Note: the PDK is modified. The flow below ran on ASAP7 with modified .lib files, in which the cells' delays, pin capacitances and power were randomly rescaled. The results are therefore not those of the original ASAP7. The other PDK files (.lef, .gds, wire RC) are unchanged.

File: src/rtl/sr_pkg.sv
// Shared types and the S/R resolution rule for the clocked SR flop bank.
package sr_pkg;

    localparam int SR_SET_DOM = 0;
    localparam int SR_RST_DOM = 1;
    localparam int SR_HOLD    = 2;
    localparam int SR_TOGGLE  = 3;

    // Pair layout is {s, r}.
    typedef logic [1:0] sr_pair_t;

    function automatic logic resolve(input int mode, input sr_pair_t pair, input logic q);
        logic nq;
        nq = q;
        case (pair)
            2'b10: nq = 1'b1;
            2'b01: nq = 1'b0;
            2'b11: begin
                case (mode)
                    SR_SET_DOM: nq = 1'b1;
                    SR_RST_DOM: nq = 1'b0;
                    SR_TOGGLE:  nq = ~q;
                    default:    nq = q;
                endcase
            end
            default: nq = q;
        endcase
        return nq;
    endfunction

endpackage

File: src/rtl/sr_cell.sv
// One SR storage channel: optional persistence filter, resolution, edge pulses, sticky conflict.
module sr_cell
    import sr_pkg::*;
#(
    parameter int   MODE          = SR_SET_DOM,
    parameter int   FILTER_CYCLES = 0,
    parameter logic INIT          = 1'b0
) (
    input  logic     clk_i,
    input  logic     rst_i,
    input  sr_pair_t pair_i,
    input  logic     clr_conflict_i,
    output logic     q_o,
    output logic     rise_o,
    output logic     fall_o,
    output logic     conflict_o
);

    logic apply;
    logic q_q, q_d;
    logic rise_q, rise_d;
    logic fall_q, fall_d;
    logic conflict_q, conflict_d;

    generate
        if (FILTER_CYCLES == 0) begin : g_nofilt
            assign apply = 1'b1;
        end else begin : g_filt
            localparam int KW = $clog2(FILTER_CYCLES + 1);
            localparam logic [KW-1:0] N_K = KW'(FILTER_CYCLES);

            sr_pair_t      cand_q, cand_d;
            logic [KW-1:0] cnt_q, cnt_d;

            // Count saturates at N so a held pair keeps being applied every edge.
            always_comb begin
                cand_d = cand_q;
                cnt_d  = cnt_q;
                apply  = 1'b0;
                if (pair_i != cand_q) begin
                    cand_d = pair_i;
                    cnt_d  = '0;
                end else begin
                    if (cnt_q != N_K) cnt_d = cnt_q + KW'(1);
                    apply = (cnt_d == N_K);
                end
            end

            always_ff @(posedge clk_i or posedge rst_i) begin
                if (rst_i) begin
                    cand_q <= 2'b00;
                    cnt_q  <= N_K;
                end else begin
                    cand_q <= cand_d;
                    cnt_q  <= cnt_d;
                end
            end
        end
    endgenerate

    always_comb begin
        q_d        = q_q;
        conflict_d = conflict_q;
        if (apply) q_d = resolve(MODE, pair_i, q_q);
        if (apply && (pair_i == 2'b11)) begin
            conflict_d = 1'b1;
        end else if (clr_conflict_i) begin
            conflict_d = 1'b0;
        end
        rise_d = q_d & ~q_q;
        fall_d = ~q_d & q_q;
    end

    always_ff @(posedge clk_i or posedge rst_i) begin
        if (rst_i) begin
            q_q        <= INIT;
            rise_q     <= 1'b0;
            fall_q     <= 1'b0;
            conflict_q <= 1'b0;
        end else begin
            q_q        <= q_d;
            rise_q     <= rise_d;
            fall_q     <= fall_d;
            conflict_q <= conflict_d;
        end
    end

    assign q_o        = q_q;
    assign rise_o     = rise_q;
    assign fall_o     = fall_q;
    assign conflict_o = conflict_q;

endmodule

File: src/rtl/sr_flop_bank.sv
// WIDTH independent clocked SR channels; wiring plus the complementary output.
module sr_flop_bank
    import sr_pkg::*;
#(
    parameter int               WIDTH         = 8,
    parameter int               MODE          = SR_SET_DOM,
    parameter int               FILTER_CYCLES = 0,
    parameter logic [WIDTH-1:0] INIT          = '0
) (
    input  logic             clk,
    input  logic             rst,
    input  logic [WIDTH-1:0] s,
    input  logic [WIDTH-1:0] r,
    input  logic [WIDTH-1:0] clr_conflict,
    output logic [WIDTH-1:0] q,
    output logic [WIDTH-1:0] qbar,
    output logic [WIDTH-1:0] rise,
    output logic [WIDTH-1:0] fall,
    output logic [WIDTH-1:0] conflict
);

    generate
        for (genvar i = 0; i < WIDTH; i++) begin : g_ch
            sr_cell #(
                .MODE          (MODE),
                .FILTER_CYCLES (FILTER_CYCLES),
                .INIT          (INIT[i])
            ) u_cell (
                .clk_i          (clk),
                .rst_i          (rst),
                .pair_i         ({s[i], r[i]}),
                .clr_conflict_i (clr_conflict[i]),
                .q_o            (q[i]),
                .rise_o         (rise[i]),
                .fall_o         (fall[i]),
                .conflict_o     (conflict[i])
            );
        end
    endgenerate

    assign qbar = ~q;

endmodule

File: config.mk
export PLATFORM = asap7
export DESIGN_NAME = sr_flop_bank
export DESIGN_NICKNAME = d
export VERILOG_FILES = /design/src/rtl/sr_pkg.sv /design/src/rtl/sr_cell.sv /design/src/rtl/sr_flop_bank.sv
export SDC_FILE = /design/constraint.sdc
export NUM_CORES = 1
export LEC_CHECK = 0
export BC_NLDM_LIB_FILES = /design/modified/asap7sc7p5t_AO_RVT_FF_nldm_211120.lib /design/modified/asap7sc7p5t_INVBUF_RVT_FF_nldm_220122.lib /design/modified/asap7sc7p5t_OA_RVT_FF_nldm_211120.lib /design/modified/asap7sc7p5t_SIMPLE_RVT_FF_nldm_211120.lib /design/modified/asap7sc7p5t_SEQ_RVT_FF_nldm_220123.lib
export BUFFER_PORTS_ARGS = -buffer_cell BUFx4_ASAP7_75t_R
export CAP_MARGIN = 25
export CORE_ASPECT_RATIO = 1.5
export CORE_MARGIN = 1
export CORE_UTILIZATION = 39
export CORNER = BC
export CTS_CLUSTER_DIAMETER = 30
export DETAILED_ROUTE_END_ITERATION = 7
export HOLD_SLACK_MARGIN = 15.0
export PLACE_DENSITY = 0.67
export SETUP_SLACK_MARGIN = 2.0
export SLEW_MARGIN = 10
export SYNTH_ARGS = -nofsm -noshare
export SYNTH_HDL_FRONTEND = slang
export SYNTH_SLANG_ARGS = --single-unit
File: constraint.sdc
# times in ps, capacitances in fF
create_clock -name clk -period 420 [get_ports clk]
set_clock_uncertainty 20 [all_clocks]
set_input_delay 84 -clock clk [delete_from_list [all_inputs] [get_ports clk]]
set_output_delay 84 -clock clk [all_outputs]
set_load 0.5 [all_outputs]
File: asap7_excerpts/config.mk
# Some lines of asap7/config.mk
# The design's config.mk overrides what is set with ?=.
export DONT_USE_CELLS          = *x1p*_ASAP7* *xp*_ASAP7*
export DONT_USE_CELLS          += SDF* ICG*
export MIN_ROUTING_LAYER       ?= M2
export MIN_CLK_ROUTING_LAYER   ?= M4
export MAX_ROUTING_LAYER       ?= M7
File: asap7_excerpts/tech.lef
# Some lines of asap7/lef/asap7_tech_1x_201209.lef
LAYER M1
  TYPE ROUTING ;
  DIRECTION VERTICAL ;
  PITCH 0.036 ;
  WIDTH 0.018 ;
END M1
LAYER M2
  TYPE ROUTING ;
  DIRECTION HORIZONTAL ;
  WIDTH 0.018 ;
  PITCH 0.045 0.036 ;
END M2
LAYER M3
  TYPE ROUTING ;
  DIRECTION VERTICAL ;
  PITCH 0.036 ;
  WIDTH 0.018 ;
END M3
LAYER M4
  TYPE ROUTING ;
  DIRECTION HORIZONTAL ;
  PITCH 0.048 ;
  WIDTH 0.024 ;
END M4
LAYER M5
  TYPE ROUTING ;
  DIRECTION VERTICAL ;
  PITCH 0.048 ;
  WIDTH 0.024 ;
END M5
LAYER M6
  TYPE ROUTING ;
  DIRECTION HORIZONTAL ;
  PITCH 0.064 ;
  WIDTH 0.032 ;
END M6
LAYER M7
  TYPE ROUTING ;
  DIRECTION VERTICAL ;
  PITCH 0.064 ;
  WIDTH 0.032 ;
  TYPE ROUTING ;
  DIRECTION VERTICAL ;
END M7
# Some lines of asap7/lef/asap7sc7p5t_28_R_1x_220121a.lef
SITE asap7sc7p5t
  CLASS CORE ;
  SIZE 0.054 BY 0.270 ;
END asap7sc7p5t
File: asap7_excerpts/setRC.tcl
# Some lines of asap7/setRC.tcl
# Resistance in kohm and capacitance in fF, per um of wire. Final timing uses extracted values instead.
set_layer_rc -layer M2 -resistance 4.62311E-02 -capacitance 1.84542E-01
set_layer_rc -layer M3 -resistance 3.63251E-02 -capacitance 1.53955E-01
set_layer_rc -layer M4 -resistance 2.03083E-02 -capacitance 1.89434E-01
set_layer_rc -layer M5 -resistance 1.93005E-02 -capacitance 1.71593E-01
set_layer_rc -layer M6 -resistance 1.18619E-02 -capacitance 1.76146E-01
set_layer_rc -layer M7 -resistance 1.25311E-02 -capacitance 1.47030E-01
set_wire_rc -signal -resistance 3.23151E-02 -capacitance 1.73323E-01
set_wire_rc -clock -resistance 5.13971E-02 -capacitance 1.44549E-01
File: asap7_excerpts/modified/cells.lib
/* modified .lib (not the original values) */
/* An excerpt, not the whole library; the values are the modified ones that the flow read. Cells:
   for some kinds of gate, the type with the most total area after synthesis of the first run. Some
   cells of the worst setup path after synthesis of the first run are included. Some of that path's
   arcs have their delay table, with only the index points near the path's slews and loads. Further
   tables are examples, with their first few index points only. Units and nominal conditions, the
   same in each file, are given once. Everything else is left out. */
/* /design/modified/asap7sc7p5t_AO_RVT_FF_nldm_211120.lib (modified) */
library (asap7sc7p5t_AO_RVT_FF_nldm_211120) {
  delay_model : table_lookup;
  capacitive_load_unit (1,ff);
  leakage_power_unit : "1pW";
  time_unit : "1ps";
  voltage_unit : "1V";
  nom_voltage : 0.77;
  lu_table_template (delay_template_7x7_x1) {
    variable_1 : input_net_transition;
    variable_2 : total_output_net_capacitance;
  }
  cell (AO22x1_ASAP7_75t_R) {
    area : 0.13122;
    leakage_power () {
      value : 63.9711;
    }
    pin (Y) {
      direction : output;
      function : "(A1 * A2) + (B1 * B2)";
      timing () {
        related_pin : "A1";
        timing_sense : positive_unate;
        timing_type : combinational;
        cell_rise (delay_template_7x7_x1) {
          index_1 ("5, 10, 20");
          index_2 ("0.72, 1.44, 2.88");
          values ( \
            "14.9991, 17.3975, 21.5362", \
            "15.9285, 18.3238, 22.4624", \
            "17.6844, 20.0911, 24.2356" \
          );
        }
      }
    }
    pin (A1) {
      direction : input;
      capacitance : 0.435877;
      rise_capacitance : 0.435877;
      fall_capacitance : 0.435631;
    }
    pin (A2) {
      direction : input;
      capacitance : 0.473648;
      rise_capacitance : 0.467833;
      fall_capacitance : 0.473648;
    }
    pin (B1) {
      direction : input;
      capacitance : 0.46146;
      rise_capacitance : 0.46146;
      fall_capacitance : 0.456009;
    }
    pin (B2) {
      direction : input;
      capacitance : 0.489435;
      rise_capacitance : 0.489435;
      fall_capacitance : 0.48883;
    }
  }
}
/* /design/modified/asap7sc7p5t_INVBUF_RVT_FF_nldm_220122.lib (modified) */
library (asap7sc7p5t_INVBUF_RVT_FF_nldm_211120) {
  lu_table_template (delay_template_7x7_x1) {
    variable_1 : input_net_transition;
    variable_2 : total_output_net_capacitance;
  }
  power_lut_template (power_template_7x7_x1) {
    variable_1 : input_transition_time;
    variable_2 : total_output_net_capacitance;
  }
  cell (BUFx2_ASAP7_75t_R) {
    area : 0.0729;
    leakage_power () {
      value : 102.635;
    }
    pin (Y) {
      direction : output;
      function : "A";
      timing () {
        related_pin : "A";
        timing_sense : positive_unate;
        timing_type : combinational;
        cell_rise (delay_template_7x7_x1) {
          index_1 ("10, 20");
          index_2 ("1.44, 2.88");
          values ( \
            "15.8125, 18.3501", \
            "18.8185, 21.3402" \
          );
        }
      }
      internal_power () {
        related_pin : "A";
        rise_power (power_template_7x7_x1) {
          index_1 ("5, 10");
          index_2 ("1.44, 2.88");
          values ( \
            "0.202776, 0.21203", \
            "0.196707, 0.204764" \
          );
        }
      }
    }
    pin (A) {
      direction : input;
      capacitance : 0.669369;
      rise_capacitance : 0.669369;
      fall_capacitance : 0.668979;
    }
  }
  cell (INVx1_ASAP7_75t_R) {
    area : 0.04374;
    leakage_power () {
      value : 29.3546;
    }
    pin (Y) {
      direction : output;
      function : "!A";
    }
    pin (A) {
      direction : input;
      capacitance : 0.758925;
      rise_capacitance : 0.758883;
      fall_capacitance : 0.758925;
    }
  }
  cell (INVx3_ASAP7_75t_R) {
    area : 0.0729;
    pin (Y) {
      direction : output;
      function : "!A";
      timing () {
        related_pin : "A";
        timing_sense : negative_unate;
        timing_type : combinational;
        cell_rise (delay_template_7x7_x1) {
          index_1 ("40, 80");
          index_2 ("1.44, 2.88");
          values ( \
            "12.1566, 16.0795", \
            "16.4165, 21.5906" \
          );
        }
      }
    }
    pin (A) {
      direction : input;
      capacitance : 2.17499;
      rise_capacitance : 2.17412;
      fall_capacitance : 2.17499;
    }
  }
}
/* /design/modified/asap7sc7p5t_OA_RVT_FF_nldm_211120.lib (modified) */
library (asap7sc7p5t_OA_RVT_FF_nldm_211120) {
  lu_table_template (delay_template_7x7_x1) {
    variable_1 : input_net_transition;
    variable_2 : total_output_net_capacitance;
  }
  cell (OAI21x1_ASAP7_75t_R) {
    area : 0.11664;
    leakage_power () {
      value : 142.856;
    }
    pin (Y) {
      direction : output;
      function : "(!A1 * !A2) + (!B)";
      timing () {
        related_pin : "A1";
        timing_sense : negative_unate;
        timing_type : combinational;
        cell_rise (delay_template_7x7_x1) {
          index_1 ("5, 10");
          index_2 ("0.72, 1.44");
          values ( \
            "8.53899, 10.6848", \
            "10.2251, 12.3372" \
          );
        }
      }
    }
    pin (A1) {
      direction : input;
      capacitance : 1.80925;
      rise_capacitance : 1.80925;
      fall_capacitance : 1.78838;
    }
    pin (A2) {
      direction : input;
      capacitance : 1.57522;
      rise_capacitance : 1.57331;
      fall_capacitance : 1.57522;
    }
    pin (B) {
      direction : input;
      capacitance : 2.01318;
      rise_capacitance : 2.01227;
      fall_capacitance : 2.01318;
    }
  }
}
/* /design/modified/asap7sc7p5t_SIMPLE_RVT_FF_nldm_211120.lib (modified) */
library (asap7sc7p5t_SIMPLE_RVT_FF_nldm_250407) {
  lu_table_template (delay_template_7x7) {
    variable_1 : input_net_transition;
    variable_2 : total_output_net_capacitance;
  }
  power_lut_template (power_template_7x7) {
    variable_1 : input_transition_time;
    variable_2 : total_output_net_capacitance;
  }
  cell (AND3x4_ASAP7_75t_R) {
    area : 0.20412;
    cell_leakage_power : 193.723;
    leakage_power () {
      value : 193.723;
    }
    pin (Y) {
      direction : output;
      function : "(A * B * C)";
      timing () {
        related_pin : "A";
        timing_sense : positive_unate;
        timing_type : combinational;
        cell_rise (delay_template_7x7) {
          index_1 ("5, 10, 20");
          index_2 ("2.88, 5.76, 11.52");
          values ( \
            "20.23, 23.389, 28.6334", \
            "21.6954, 24.8531, 30.0918", \
            "24.657, 27.8018, 33.0363" \
          );
        }
      }
      internal_power () {
        related_pin : "C";
        rise_power (power_template_7x7) {
          index_1 ("5, 10, 20");
          index_2 ("2.88, 5.76");
          values ( \
            "0.566806, 0.578372", \
            "0.562286, 0.574333", \
            "0.556999, 0.56693" \
          );
        }
      }
    }
    pin (A) {
      direction : input;
      capacitance : 1.29146;
      rise_capacitance : 1.28904;
      fall_capacitance : 1.29146;
    }
    pin (B) {
      direction : input;
      capacitance : 1.23844;
      rise_capacitance : 1.23844;
      fall_capacitance : 1.20003;
    }
    pin (C) {
      direction : input;
      capacitance : 1.28067;
      rise_capacitance : 1.28067;
      fall_capacitance : 1.24093;
    }
  }
  cell (TIEHIx1_ASAP7_75t_R) {
    area : 0.04374;
    cell_leakage_power : 1.1243;
    leakage_power () {
      value : 1.1243;
    }
    pin (H) {
      direction : output;
      function : "1";
    }
  }
}
/* /design/modified/asap7sc7p5t_SEQ_RVT_FF_nldm_220123.lib (modified) */
library (asap7sc7p5t_SEQ_RVT_FF_nldm_220123) {
  lu_table_template (delay_template_7x7) {
    variable_1 : input_net_transition;
    variable_2 : total_output_net_capacitance;
  }
  power_lut_template (passive_power_template_7x1) {
    variable_1 : input_transition_time;
  }
  cell (DFFASRHQNx1_ASAP7_75t_R) {
    area : 0.37908;
    leakage_power () {
      value : 270.753;
    }
    pin (QN) {
      direction : output;
      function : "IQN";
      timing () {
        related_pin : "CLK";
        timing_sense : non_unate;
        timing_type : rising_edge;
        cell_fall (delay_template_7x7) {
          index_1 ("5, 10, 20");
          index_2 ("1.44, 2.88, 5.76, 11.52");
          values ( \
            "49.3377, 57.0431, 68.7957, 87.7494", \
            "51.213, 58.9193, 70.6684, 89.6213", \
            "54.6242, 62.3409, 74.0906, 93.0403" \
          );
        }
      }
    }
    pin (CLK) {
      direction : input;
      capacitance : 0.603782;
      rise_capacitance : 0.603782;
      fall_capacitance : 0.60355;
      internal_power () {
        when : "(!D * !RESETN * !SETN * !QN)";
        rise_power (passive_power_template_7x1) {
          index_1 ("5, 10, 20");
          values ( \
            "0.27429, 0.270321, 0.266477" \
          );
        }
      }
    }
    pin (D) {
      direction : input;
      capacitance : 0.748115;
      rise_capacitance : 0.748115;
      fall_capacitance : 0.744613;
    }
    pin (RESETN) {
      direction : input;
      capacitance : 0.963491;
      rise_capacitance : 0.963491;
      fall_capacitance : 0.960364;
    }
    pin (SETN) {
      direction : input;
      capacitance : 1.39735;
      rise_capacitance : 1.39453;
      fall_capacitance : 1.39735;
    }
    ff (IQN,IQNN) {
      clear : "!SETN";
      clocked_on : "CLK";
      next_state : "!D";
      preset : "!RESETN";
    }
  }
}
# results with the modified .lib
# Yosys cells after proc, flatten, opt, wreduce, memory -nomap -nowiden
# Cells that the tools add are included.
dict set report totals {
  ff_bits 32
  out_inout_bits 40
  word_cells 129
}
dict set report op_classes {
  n_eq_ne 24
  mux 24
  bitwise 33
  reduce_logical 16
}
# operator count
set op_table {}
lappend op_table {{equality test 2 bit, second input constant} 16}
lappend op_table {{AND 1 bit} 16}
lappend op_table {{equality test 2 x 1 -> 1 bit, second input constant} 8}
lappend op_table {{2-to-1 mux 1 bit} 16}
lappend op_table {{NOT 1 bit} 16}
lappend op_table {{case mux 1 bit (2 select lines)} 8}
lappend op_table {{nonzero test 2 bit} 8}
lappend op_table {{OR reduction 2 bit} 8}
lappend op_table {{NOT 8 bit} 1}

# Longest topological paths before layout
# Gate-level depths: netlist of the first run.
dict set report logic_depth {
  word_depth 5
  depth_mapped 2
  ltp_nobuf 2
}

# Hierarchy
# Synthesis of the first run repeated with hierarchy kept, for this count alone.
dict set report unflattened {
  hier_cells 136
  area_unflattened_um2 20.412
}
# module instances cells_per_inst area_per_inst_um2 seq_area_each_um2
set by_module_without_submodules {}
lappend by_module_without_submodules {sr_cell 8 16 2.479 1.516}
lappend by_module_without_submodules {sr_flop_bank 1 8 0.583 0.000}

# Worst setup path before layout of the first run
# OpenSTA, ideal clock, no wires.
dict set report synth_timing {
  kind {flip-flop to output port}
  from {register g_ch[0].u_cell.q_q}
  to {output port q[0]}
  t_arrival_ps 94.9
  required_ps 316.0
  path_slack_ps 221.1
  path_stages_with_launch 3
  n_path_buf 1
  path_cell_list {DFFASRHQNx1 INVx3 BUFx2}
}
# element line
set synth_lines {}
lappend synth_lines {{from (decl)} sr_cell.sv:20} ;# logic q_q, q_d;
lappend synth_lines {{from (signal assigned)} sr_cell.sv:81} ;# q_q <= q_d;
lappend synth_lines {{to (decl)} sr_flop_bank.sv:15} ;# output logic [WIDTH-1:0] q,
# No word-level cell between the ends.

# Worst setup path in the final report of the first run
dict set report layout_timing {
  from {register g_ch[5].u_cell.q_q}
  to {output port q[5]}
}
# element line
set layout_lines {}
lappend layout_lines {{from (decl)} sr_cell.sv:20}
lappend layout_lines {{from (signal assigned)} sr_cell.sv:81}
# No word-level cell between the ends.

# The excerpt's cells in the synthesized netlist of the first run
# cell_type count area_um2
set synth_cells_by_type {}
lappend synth_cells_by_type {DFFASRHQNx1 32 12.131}
lappend synth_cells_by_type {BUFx2 32 2.333}
lappend synth_cells_by_type {AND3x4 6 1.225}
lappend synth_cells_by_type {INVx1 27 1.181}
lappend synth_cells_by_type {AO22x1 8 1.050}
lappend synth_cells_by_type {OAI21x1 8 0.933}
lappend synth_cells_by_type {INVx3 6 0.437}
lappend synth_cells_by_type {TIEHIx1 1 0.044}
lappend synth_cells_by_type {{types not in the excerpt (4)} 26 1.895}
lappend synth_cells_by_type {{all cells} 146 21.228}

# Worst setup path after synthesis of the first run, arc by arc
# OpenSTA, ideal clock, no wires.
dict set report synth_path_start {
  kind {flip-flop to output port}
  launch_clk_at_ps 0.0
}
# cell_type arc edge_in_out input_slew_ps fanout load_fF cell_delay_ps
set synth_path_arcs {}
lappend synth_path_arcs {DFFASRHQNx1 {CLK -> QN} {rise -> fall} 0.0 4 5.12 64.3}
lappend synth_path_arcs {INVx3 {A -> Y} {fall -> rise} 45.7 2 1.96 14.2}
lappend synth_path_arcs {BUFx2 {A -> Y} {rise -> rise} 17.2 1 0.50 16.3}
dict set report synth_path_end {
  t_arrival_ps 94.9
  required_ps 316.0
  path_slack_ps 221.1
}

# results with the modified .lib
==> impl_metrics.ini, run 1 <==
[run_status]
status = finished clean

[finish]
antenna_cells = 0
nets = 244
layout_commonest_cell = BUFx4
final_area_um2 = 29.50
layout_common_cells = BUFx4 (65), DFFASRHQNx1 (32), TIEHIx1 (32)
syn_to_final_growth_pct = 38.95
drive_above_1_share_pct = 50.92
fin_util_pct = 55.23

[floorplanning]
fp.dieH_um = 11.04
dieWidth_um = 8.023
ios = 66
core-area_um2 = 53.41
die-area_um2 = 88.53
start_util_pct = 39.75
rows = 33

[route]
routed_wirelength_um = 322
vias_per_cell = 4.415
dr.pass1.iters = 3
dr_wl_m3_um = 166
drc = 0
wl_m4_um = 29
routedWlPerCell_um = 1.134
drt-m2-wl_um = 92
drt_iter0_drc = 27
via_count = 1254
antenna_left = 0

[critical_path]
max_stage_delay_ps = 78
path_delay_family = flip-flops
critPathLaunchType = flip-flop
slowest_stage = DFFASRHQNx1
critPathMaxFanout = 4
critical_path_class = reg -> out
cp_cell_sequence = INVx4 -> BUFx4
critPathRequiredTime_ps = 316
critPathBufInv = 2
cp_data_arrival_time_ps = 156
worstSetupEndpointType = output port

[clock_tree]
cts.htree.levels = 2
clockBufferDepth = 2
clock-root-buffer = BUFx2
clk_pin_slew_ps = 26
cts.sinks = 32
cts_made_buffers = 5
post-cts-setup-buffer-count = 0
cts_hold_buf = 0
clk_latency_ps = 43
cts-resized-gates = 0
tritoncts = done

[placement]
routabilityCongestion = 0.5224
dpl.hpwl_um = 285.2
port_buffers = 65
post-place-ws_ps = 199.5
dpl_cell_area_um2 = 28.90

[grt]
grt_max_degree = 19
grt_pass1_wl_um = 542
grt_overflow = 0
grt_pass1_vias = 1342
globalRouteTotalUtil_pct = 4.922

[pwr]
p_total_mw = 0.1944
leakage_nw = 16.20
peakVddDrop_mv = 1.329
power_density_nw_per_um2 = 6590

[logic_synthesis]
syn_area_um2 = 21.23
yosysSeqAreaShare_pct = 57.14
synth_area_leaders = DFFASRHQNx1 (57%), BUFx2 (11%), AND3x4 (5.8%)
synth.distinct_cells = 12
synth_top_area_cell = DFFASRHQNx1
synth.ff_latch_count = 32
syn_inst = 146
avgSynthCellArea_um2 = 0.1454
synth_top_area_share_pct = 57.14
yosysWarnings = 1

[flow_run]
max_cap_violations = 0

[sta]
setup-violations-final = 0
setup_ws_ps = 160.0
max_freq_mhz = 3847
final.period_utilization_pct = 61.89
relSlewSlack_pct = 58.75
worst_pin_slew_ps = 132.0
slew_violations = 0
setup_tns_ps = 0
rsz0062_at_grt = false
period_minus_slack_ps = 260.0
final_hold_viol_count = 0

[hold_path]
min_path_type = in -> reg
kinds of logic after synthesis:
kind of cell	synth area share [%]
AO/OA/AOI/OAI	9.341
other	0.2060
flip-flops	57.14
AND/OR/NAND/NOR	10.03
buffers and inverters	23.28
flip-flops by register name, summed over array words and instances (netlist names):
name and count:
g_ch.u_cell.fall_o 8, g_ch.u_cell.rise_o 8, g_ch.u_cell.conflict_o 8, g_ch.u_cell.q_o 8
worst paths after layout:
check | start | to | slack, ps | depth (start not counted)
min in group asynchronous | rst | g_ch[7].u_cell.q_o | 51 | 2
setup / recovery | g_ch[5].u_cell.q_o | q[5] | 160 | 2
hold / removal | r[2] | g_ch[2].u_cell.q_o | 28 | 2
setup reg to reg | g_ch[5].u_cell.q_o | g_ch[5].u_cell.fall_o | 273 | 2
max in group asynchronous | rst | g_ch[6].u_cell.conflict_o | 249 | 3
hold reg to reg | g_ch[1].u_cell.conflict_o | g_ch[1].u_cell.conflict_o | 37 | 2
metrics by stage:
step           hold slack (ps)  std cells
3_3_place_gp             36.07        277
6_report                 28.32        284
3_5_place_dp             36.30        277
4_1_cts                  27.85        284
2_1_floorplan            34.94        177
5_1_grt                  25.40        284
synthesized netlist by cell type:
cell	n
TIEHIx1	1
INVx1	27
AO22x1	8
INVx3	6
BUFx2	32
OAI21x1	8
INVx4	2
DFFASRHQNx1	32
AND3x2	2
AND3x4	6
AND2x2	8
INVx2	14
area by class of cell:
type | count | area (um^2)
Tap cell | 66 | 1.925
Fill cell | 285 | 23.91
Multi-Input combinational cell | 32 | 4.112
Inverter | 49 | 2.610
Sequential cell | 32 | 12.13
Tie cell | 32 | 1.400
Timing Repair Buffer | 66 | 6.721
Clock buffer | 7 | 0.5978
where the power goes:
group	switching [mW]	internal, mW
clock network	0.0409	0.0247
registers	0.00690	0.0757
logic	0.0206	0.0255
metal layers:
metal	up-vias	global-route usage, %	part of all wire (%)
M1	498	-	-
M5	0	3.887	10
M6	0	0	0
M2	627	7.327	29
M4	48	2.610	9.0
M3	81	10.49	52
M7	-	0	0
No activity file was read; power rests on OpenSTA's default activity.
==> inputs of run 2 (changes only) <==
--- a/config.mk
+++ b/config.mk
@@ -5,6 +5,7 @@
 export SDC_FILE = /design/constraint.sdc
 export NUM_CORES = 1
 export LEC_CHECK = 0
+export ABC_AREA = 1
 export BC_NLDM_LIB_FILES = /design/modified/asap7sc7p5t_AO_RVT_FF_nldm_211120.lib /design/modified/asap7sc7p5t_INVBUF_RVT_FF_nldm_220122.lib /design/modified/asap7sc7p5t_OA_RVT_FF_nldm_211120.lib /design/modified/asap7sc7p5t_SIMPLE_RVT_FF_nldm_211120.lib /design/modified/asap7sc7p5t_SEQ_RVT_FF_nldm_220123.lib
 export BUFFER_PORTS_ARGS = -buffer_cell BUFx4_ASAP7_75t_R
 export CAP_MARGIN = 25
==> constraint.sdc (replaced) <==
# times in ps, capacitances in fF
create_clock -name clk -period 251 [get_ports clk]
set_clock_uncertainty 20 [all_clocks]
set_input_delay 50.2 -clock clk [delete_from_list [all_inputs] [get_ports clk]]
set_output_delay 50.2 -clock clk [all_outputs]
set_load 0.5 [all_outputs]
# results with the modified .lib
==> run 2 against run 1 <==
Effect of this change: non-clock buffer count up 50; clock power is 140% higher; final cell count up 21%; clock-buffer cell count grew 1; sequential share of layout area down 5.4 points; cell area rose by 15%; critical path type unchanged; highest routed layer unchanged.
==> impl_metrics.ini, run 2 <==
[finish]
antenna_cells = 0
final_cells = 343
drive_above_1_share_pct = 59.21
nets = 302
syn_to_final_growth_pct = 56.44
layout_common_cells = BUFx4 (65), BUFx2 (55), INVx1 (33)
layout_commonest_cell = BUFx4

[placement]
routabilityCongestion = 0.5396
dp_cells = 285
dpl.hpwl_um = 281.1
port_buffers = 65

[floorplanning]
ios = 66
rows = 33
fp.dieH_um = 11.14
core-area_um2 = 53.89
dieWidth_um = 8.093
die-area_um2 = 90.16
start_util_pct = 40.31

[sta]
relSlewSlack_pct = 72.07
rsz0062_at_grt = false
max_freq_mhz = 4390
hold_ws_ps = 16.79
worst_pin_slew_ps = 89.37
slew_violations = 0
period_minus_slack_ps = 227.8
final_hold_viol_count = 0
final.period_utilization_pct = 90.76
setup-violations-final = 0
setup_tns_ps = 0

[grt]
grt_overflow = 0
grt_pass1_wl_um = 658
grt_max_degree = 33
grt_pass1_vias = 1590
globalRouteTotalUtil_pct = 5.857

[clock_tree]
cts-resized-gates = 0
clockBufferDepth = 2
clock-root-buffer = BUFx2
clk_latency_ps = 43
clk_pin_slew_ps = 29
cts.htree.levels = 2
cts_made_buffers = 5
tritoncts = done
cts.sinks = 32

[route]
drc = 0
drt_iter0_drc = 2
routed_wirelength_um = 376
vias_per_cell = 4.262
dr.pass1.iters = 2
antenna_left = 0
via_count = 1462
routedWlPerCell_um = 1.096

[pwr]
leakage_nw = 19.71
power_density_nw_per_um2 = 11640
p_total_mw = 0.3956
peakVddDrop_mv = 3.620

[logic_synthesis]
syn_inst = 154
avgSynthCellArea_um2 = 0.1411
synth_most_common_cell = INVx1
synth.distinct_cells = 12
async_flop_share_pct = 100.0
yosysSeqAreaShare_pct = 55.84
synth_top_area_cell = DFFASRHQNx1
synth.ff_latch_count = 32
syn_area_um2 = 21.72
synth_common_cells = INVx1 (33), BUFx2 (32), DFFASRHQNx1 (32), INVx2 (16)
yosysWarnings = 1
synth_area_leaders = DFFASRHQNx1 (56%), BUFx2 (11%), INVx1 (6.6%)
ys.flop_type = DFFASRHQNx1
synth_top_area_share_pct = 55.84

[run_status]
status = finished clean

[critical_path]
r2r_setup_slack_ps = 101
worstSetupEndpointType = output port
critPathLaunchType = flip-flop
cp_data_arrival_time_ps = 158
critPathMaxFanout = 4
critical_path_class = reg -> out
critPathRequiredTime_ps = 181

[flow_run]
max_cap_violations = 0

[hold_path]
min_path_type = in -> reg
[run 2: cell types whose count changed in the layout (fill, tap and decap cells not counted)]
| cell | change |
|---|---|
| INVx1 | +6 |
| BUFx4f | -1 |
| BUFx2 | +50 |
| INVx2 | +2 |
| AO22x1 | -8 |
| AOI22x1 | +8 |
| BUFx12 | +2 |
[run 2: repair_timing]
item,4_1_cts,5_1_grt
hold endpoints to repair,33,2
hold buffers,48,2
setup buffers,0,0
[run 2: worst paths after layout]
kind / startpoint / endpoint / depth (start not counted)
max: g_ch[1].u_cell.q_o / q[1] / 2
min: clr_conflict[3] / g_ch[3].u_cell.conflict_o / 5
max reg2reg: g_ch[7].u_cell.q_o / g_ch[7].u_cell.fall_o / 2
min reg2reg: g_ch[1].u_cell.conflict_o / g_ch[1].u_cell.conflict_o / 3
max in group asynchronous: rst / g_ch[3].u_cell.fall_o / 4
min in group asynchronous: rst / g_ch[2].u_cell.fall_o / 4
[run 2: metal layers]
| layer | global-route usage (%) | routed length (um) | vias to the layer above |
|---|---|---|---|
| M2 | 9.528 | 116 | 720 |
| M5 | 3.663 | 33 | 0 |
| M3 | 12.84 | 191 | 88 |
| M6 | 0 | 0 | 0 |
| M7 | 0 | 0 | - |
| M4 | 2.640 | 35 | 39 |
| M1 | - | - | 615 |
[run 2: power by group]
part           total, mW  internal (mW)  switching, mW  leakage [nW]
clock network      0.156         0.0811         0.0744         0.898
logic              0.102         0.0566         0.0453          13.7
registers          0.138          0.127         0.0113          5.15
[run 2: area by class of cell]
| class | count | area, um^2 |
|---|---|---|
| tie cells | 32 | 1.400 |
| repair buffers | 116 | 10.37 |
| well taps | 66 | 1.925 |
| flip-flops and latches | 32 | 12.13 |
| inverters | 57 | 2.989 |
| multi-input cells | 32 | 4.228 |
| clock buffers | 8 | 0.9477 |
| fillers | 305 | 19.90 |
[run 2: per-stage QoR]
step	worst slack [ps]	instance area, um^2	util (%)
after floorplan	85.92	23.08	-
after global placement	77.78	29.39	54.55
after detailed placement	76.62	29.39	54.55
after CTS	22.27	33.84	62.80
after global routing	16.31	33.99	63.07
final	23.20	33.99	63.07
[run 2: cell families (layout without fill, tap and decap cells)]
kind of cell    after synthesis  in the layout  synth area share [%]
flops                        32             32                 55.84
buf+inv                      89            181                 24.50
compound gates               16             16                 9.664
other cells                   1             32                0.2013
simple gates                 16             16                 9.799
[run 2: critical path, cell delays in order (launching register included)]
cell	delay (ps)
DFFASRHQNx1	76
INVx3	15
BUFx4	22
==> inputs of run 3 (changes only) <==
--- a/config.mk
+++ b/config.mk
@@ -10,12 +10,13 @@
 export BUFFER_PORTS_ARGS = -buffer_cell BUFx4_ASAP7_75t_R
 export CAP_MARGIN = 25
 export CORE_ASPECT_RATIO = 1.5
-export CORE_MARGIN = 1
+export CORE_MARGIN = 2.5
 export CORE_UTILIZATION = 39
 export CORNER = BC
 export CTS_CLUSTER_DIAMETER = 30
 export DETAILED_ROUTE_END_ITERATION = 7
 export HOLD_SLACK_MARGIN = 15.0
+export MAX_ROUTING_LAYER = M5
 export PLACE_DENSITY = 0.67
 export SETUP_SLACK_MARGIN = 2.0
 export SLEW_MARGIN = 10
# results with the modified .lib
==> run 3 against run 2 <==
Effect of this change: clock-buffer cell count unchanged; die area rose by 74%; global-route usage shrank 0.62 points; highest routed layer unchanged; critical path depth unchanged; routed wire length increased by 32%; critical endpoint is now q[6]; sequential power hardly changed.
==> impl_metrics.ini, run 3 (synthesis gave the netlist of run 2 again) <==
[critical_path]
critPathRequiredTime_ps = 181
critPathLaunchType = flip-flop
worstSetupEndpointType = output port
r2r_setup_slack_ps = 104
critPathMaxFanout = 4
cp_data_arrival_time_ps = 157
critical_path_class = reg -> out

[run_status]
status = finished clean

[finish]
final_cells = 346
antenna_cells = 0
syn_to_final_growth_pct = 57.45
nets = 305
fin_util_pct = 63.47
layout_common_cells = BUFx4 (65), BUFx2 (58), INVx1 (33)
layout_commonest_cell = BUFx4
fillers = 307
drive_above_1_share_pct = 59.64
final_area_um2 = 34.20

[placement]
post-place-ws_ps = 75.68
dpl_cell_area_um2 = 29.39
dpl.hpwl_um = 400
dp_cells = 285
port_buffers = 65
routabilityCongestion = 0.5442

[grt]
grt_max_degree = 33
grt_pass1_wl_um = 779
globalRouteTotalUtil_pct = 5.234
grt_pass1_vias = 1591
grt_overflow = 0

[route]
routedWlPerCell_um = 1.436
antenna_left = 0
dr.pass1.iters = 2
vias_per_cell = 4.393
drt_iter0_drc = 9
drc = 0
via_count = 1520
routed_wirelength_um = 497

[floorplanning]
ios = 66
core-area_um2 = 53.89
start_util_pct = 40.31
die-area_um2 = 156.9
rows = 33
dieWidth_um = 11.09
fp.dieH_um = 14.14

[sta]
setup_tns_ps = 0
max_freq_mhz = 4392
slew_violations = 0
period_minus_slack_ps = 227.7
final.period_utilization_pct = 90.70
relSlewSlack_pct = 71.03
rsz0062_at_grt = false
worst_pin_slew_ps = 92.71
setup-violations-final = 0
hold_ws_ps = 16.33
final_hold_viol_count = 0
setup_ws_ps = 23.34

[clock_tree]
cts_made_buffers = 5
clockBufferDepth = 2
cts-resized-gates = 0
clk_latency_ps = 43
tritoncts = done
clock-root-buffer = BUFx2
clk_pin_slew_ps = 29
cts.sinks = 32
cts.htree.levels = 2

[pwr]
leakage_nw = 19.87
peakVddDrop_mv = 3.618
power_density_nw_per_um2 = 11650
p_total_mw = 0.3985

[hold_path]
min_path_type = in -> reg

[flow_run]
max_cap_violations = 0
==> run 3: changes by cell type in the layout (fill, tap and decap cells not counted) <==
cell and delta:
BUFx2 +3
==> run 3: where the power goes <==
part           internal [mW]  total, mW  leakage, nW  switching, mW
Clock                 0.0812      0.156        0.898         0.0749
Sequential             0.127      0.138         5.15         0.0115
Combinational         0.0575      0.104         13.8         0.0467
==> run 3: area by class of cell <==
type	count	area, um^2	share of cell area [%]
flip-flops and latches	32	12.13	35.46
repair buffers	119	10.59	30.95
multi-input cells	32	4.228	12.36
inverters	57	2.989	8.738
well taps	66	1.925	5.627
tie cells	32	1.400	4.092
clock buffers	8	0.9477	2.771
==> run 3: what timing repair did <==
item	4_1_cts	5_1_grt
setup buffers	0	0
hold endpoints to repair	32	3
hold buffers	50	3
==> run 3: path summary, 6_finish.rpt <==
check | startpoint | end | cells after the start
worst max-delay path | g_ch[6].u_cell.q_o | q[6] | 2
min in group asynchronous | rst | g_ch[7].u_cell.q_o | 4
max in group asynchronous | rst | g_ch[1].u_cell.q_o | 4
worst min-delay path | clr_conflict[3] | g_ch[3].u_cell.conflict_o | 5
worst max register to register | g_ch[5].u_cell.q_o | g_ch[5].u_cell.fall_o | 2
worst min register to register | g_ch[5].u_cell.conflict_o | g_ch[5].u_cell.conflict_o | 4
==> run 3: metal layers <==
layer  vias up  wire length (um)  track usage, %
M1         621                 -               -
M2         777               142           6.205
M3          83               237           7.991
M4          39                65           2.815
M5           0                52           2.861
M6           0                 0               -
M7           -                 0               -
==> run 3: worst max-delay path, cell delays in order, from the launching register on <==
cell	delay (ps)
DFFASRHQNx1	76
INVx3	15
BUFx4	22
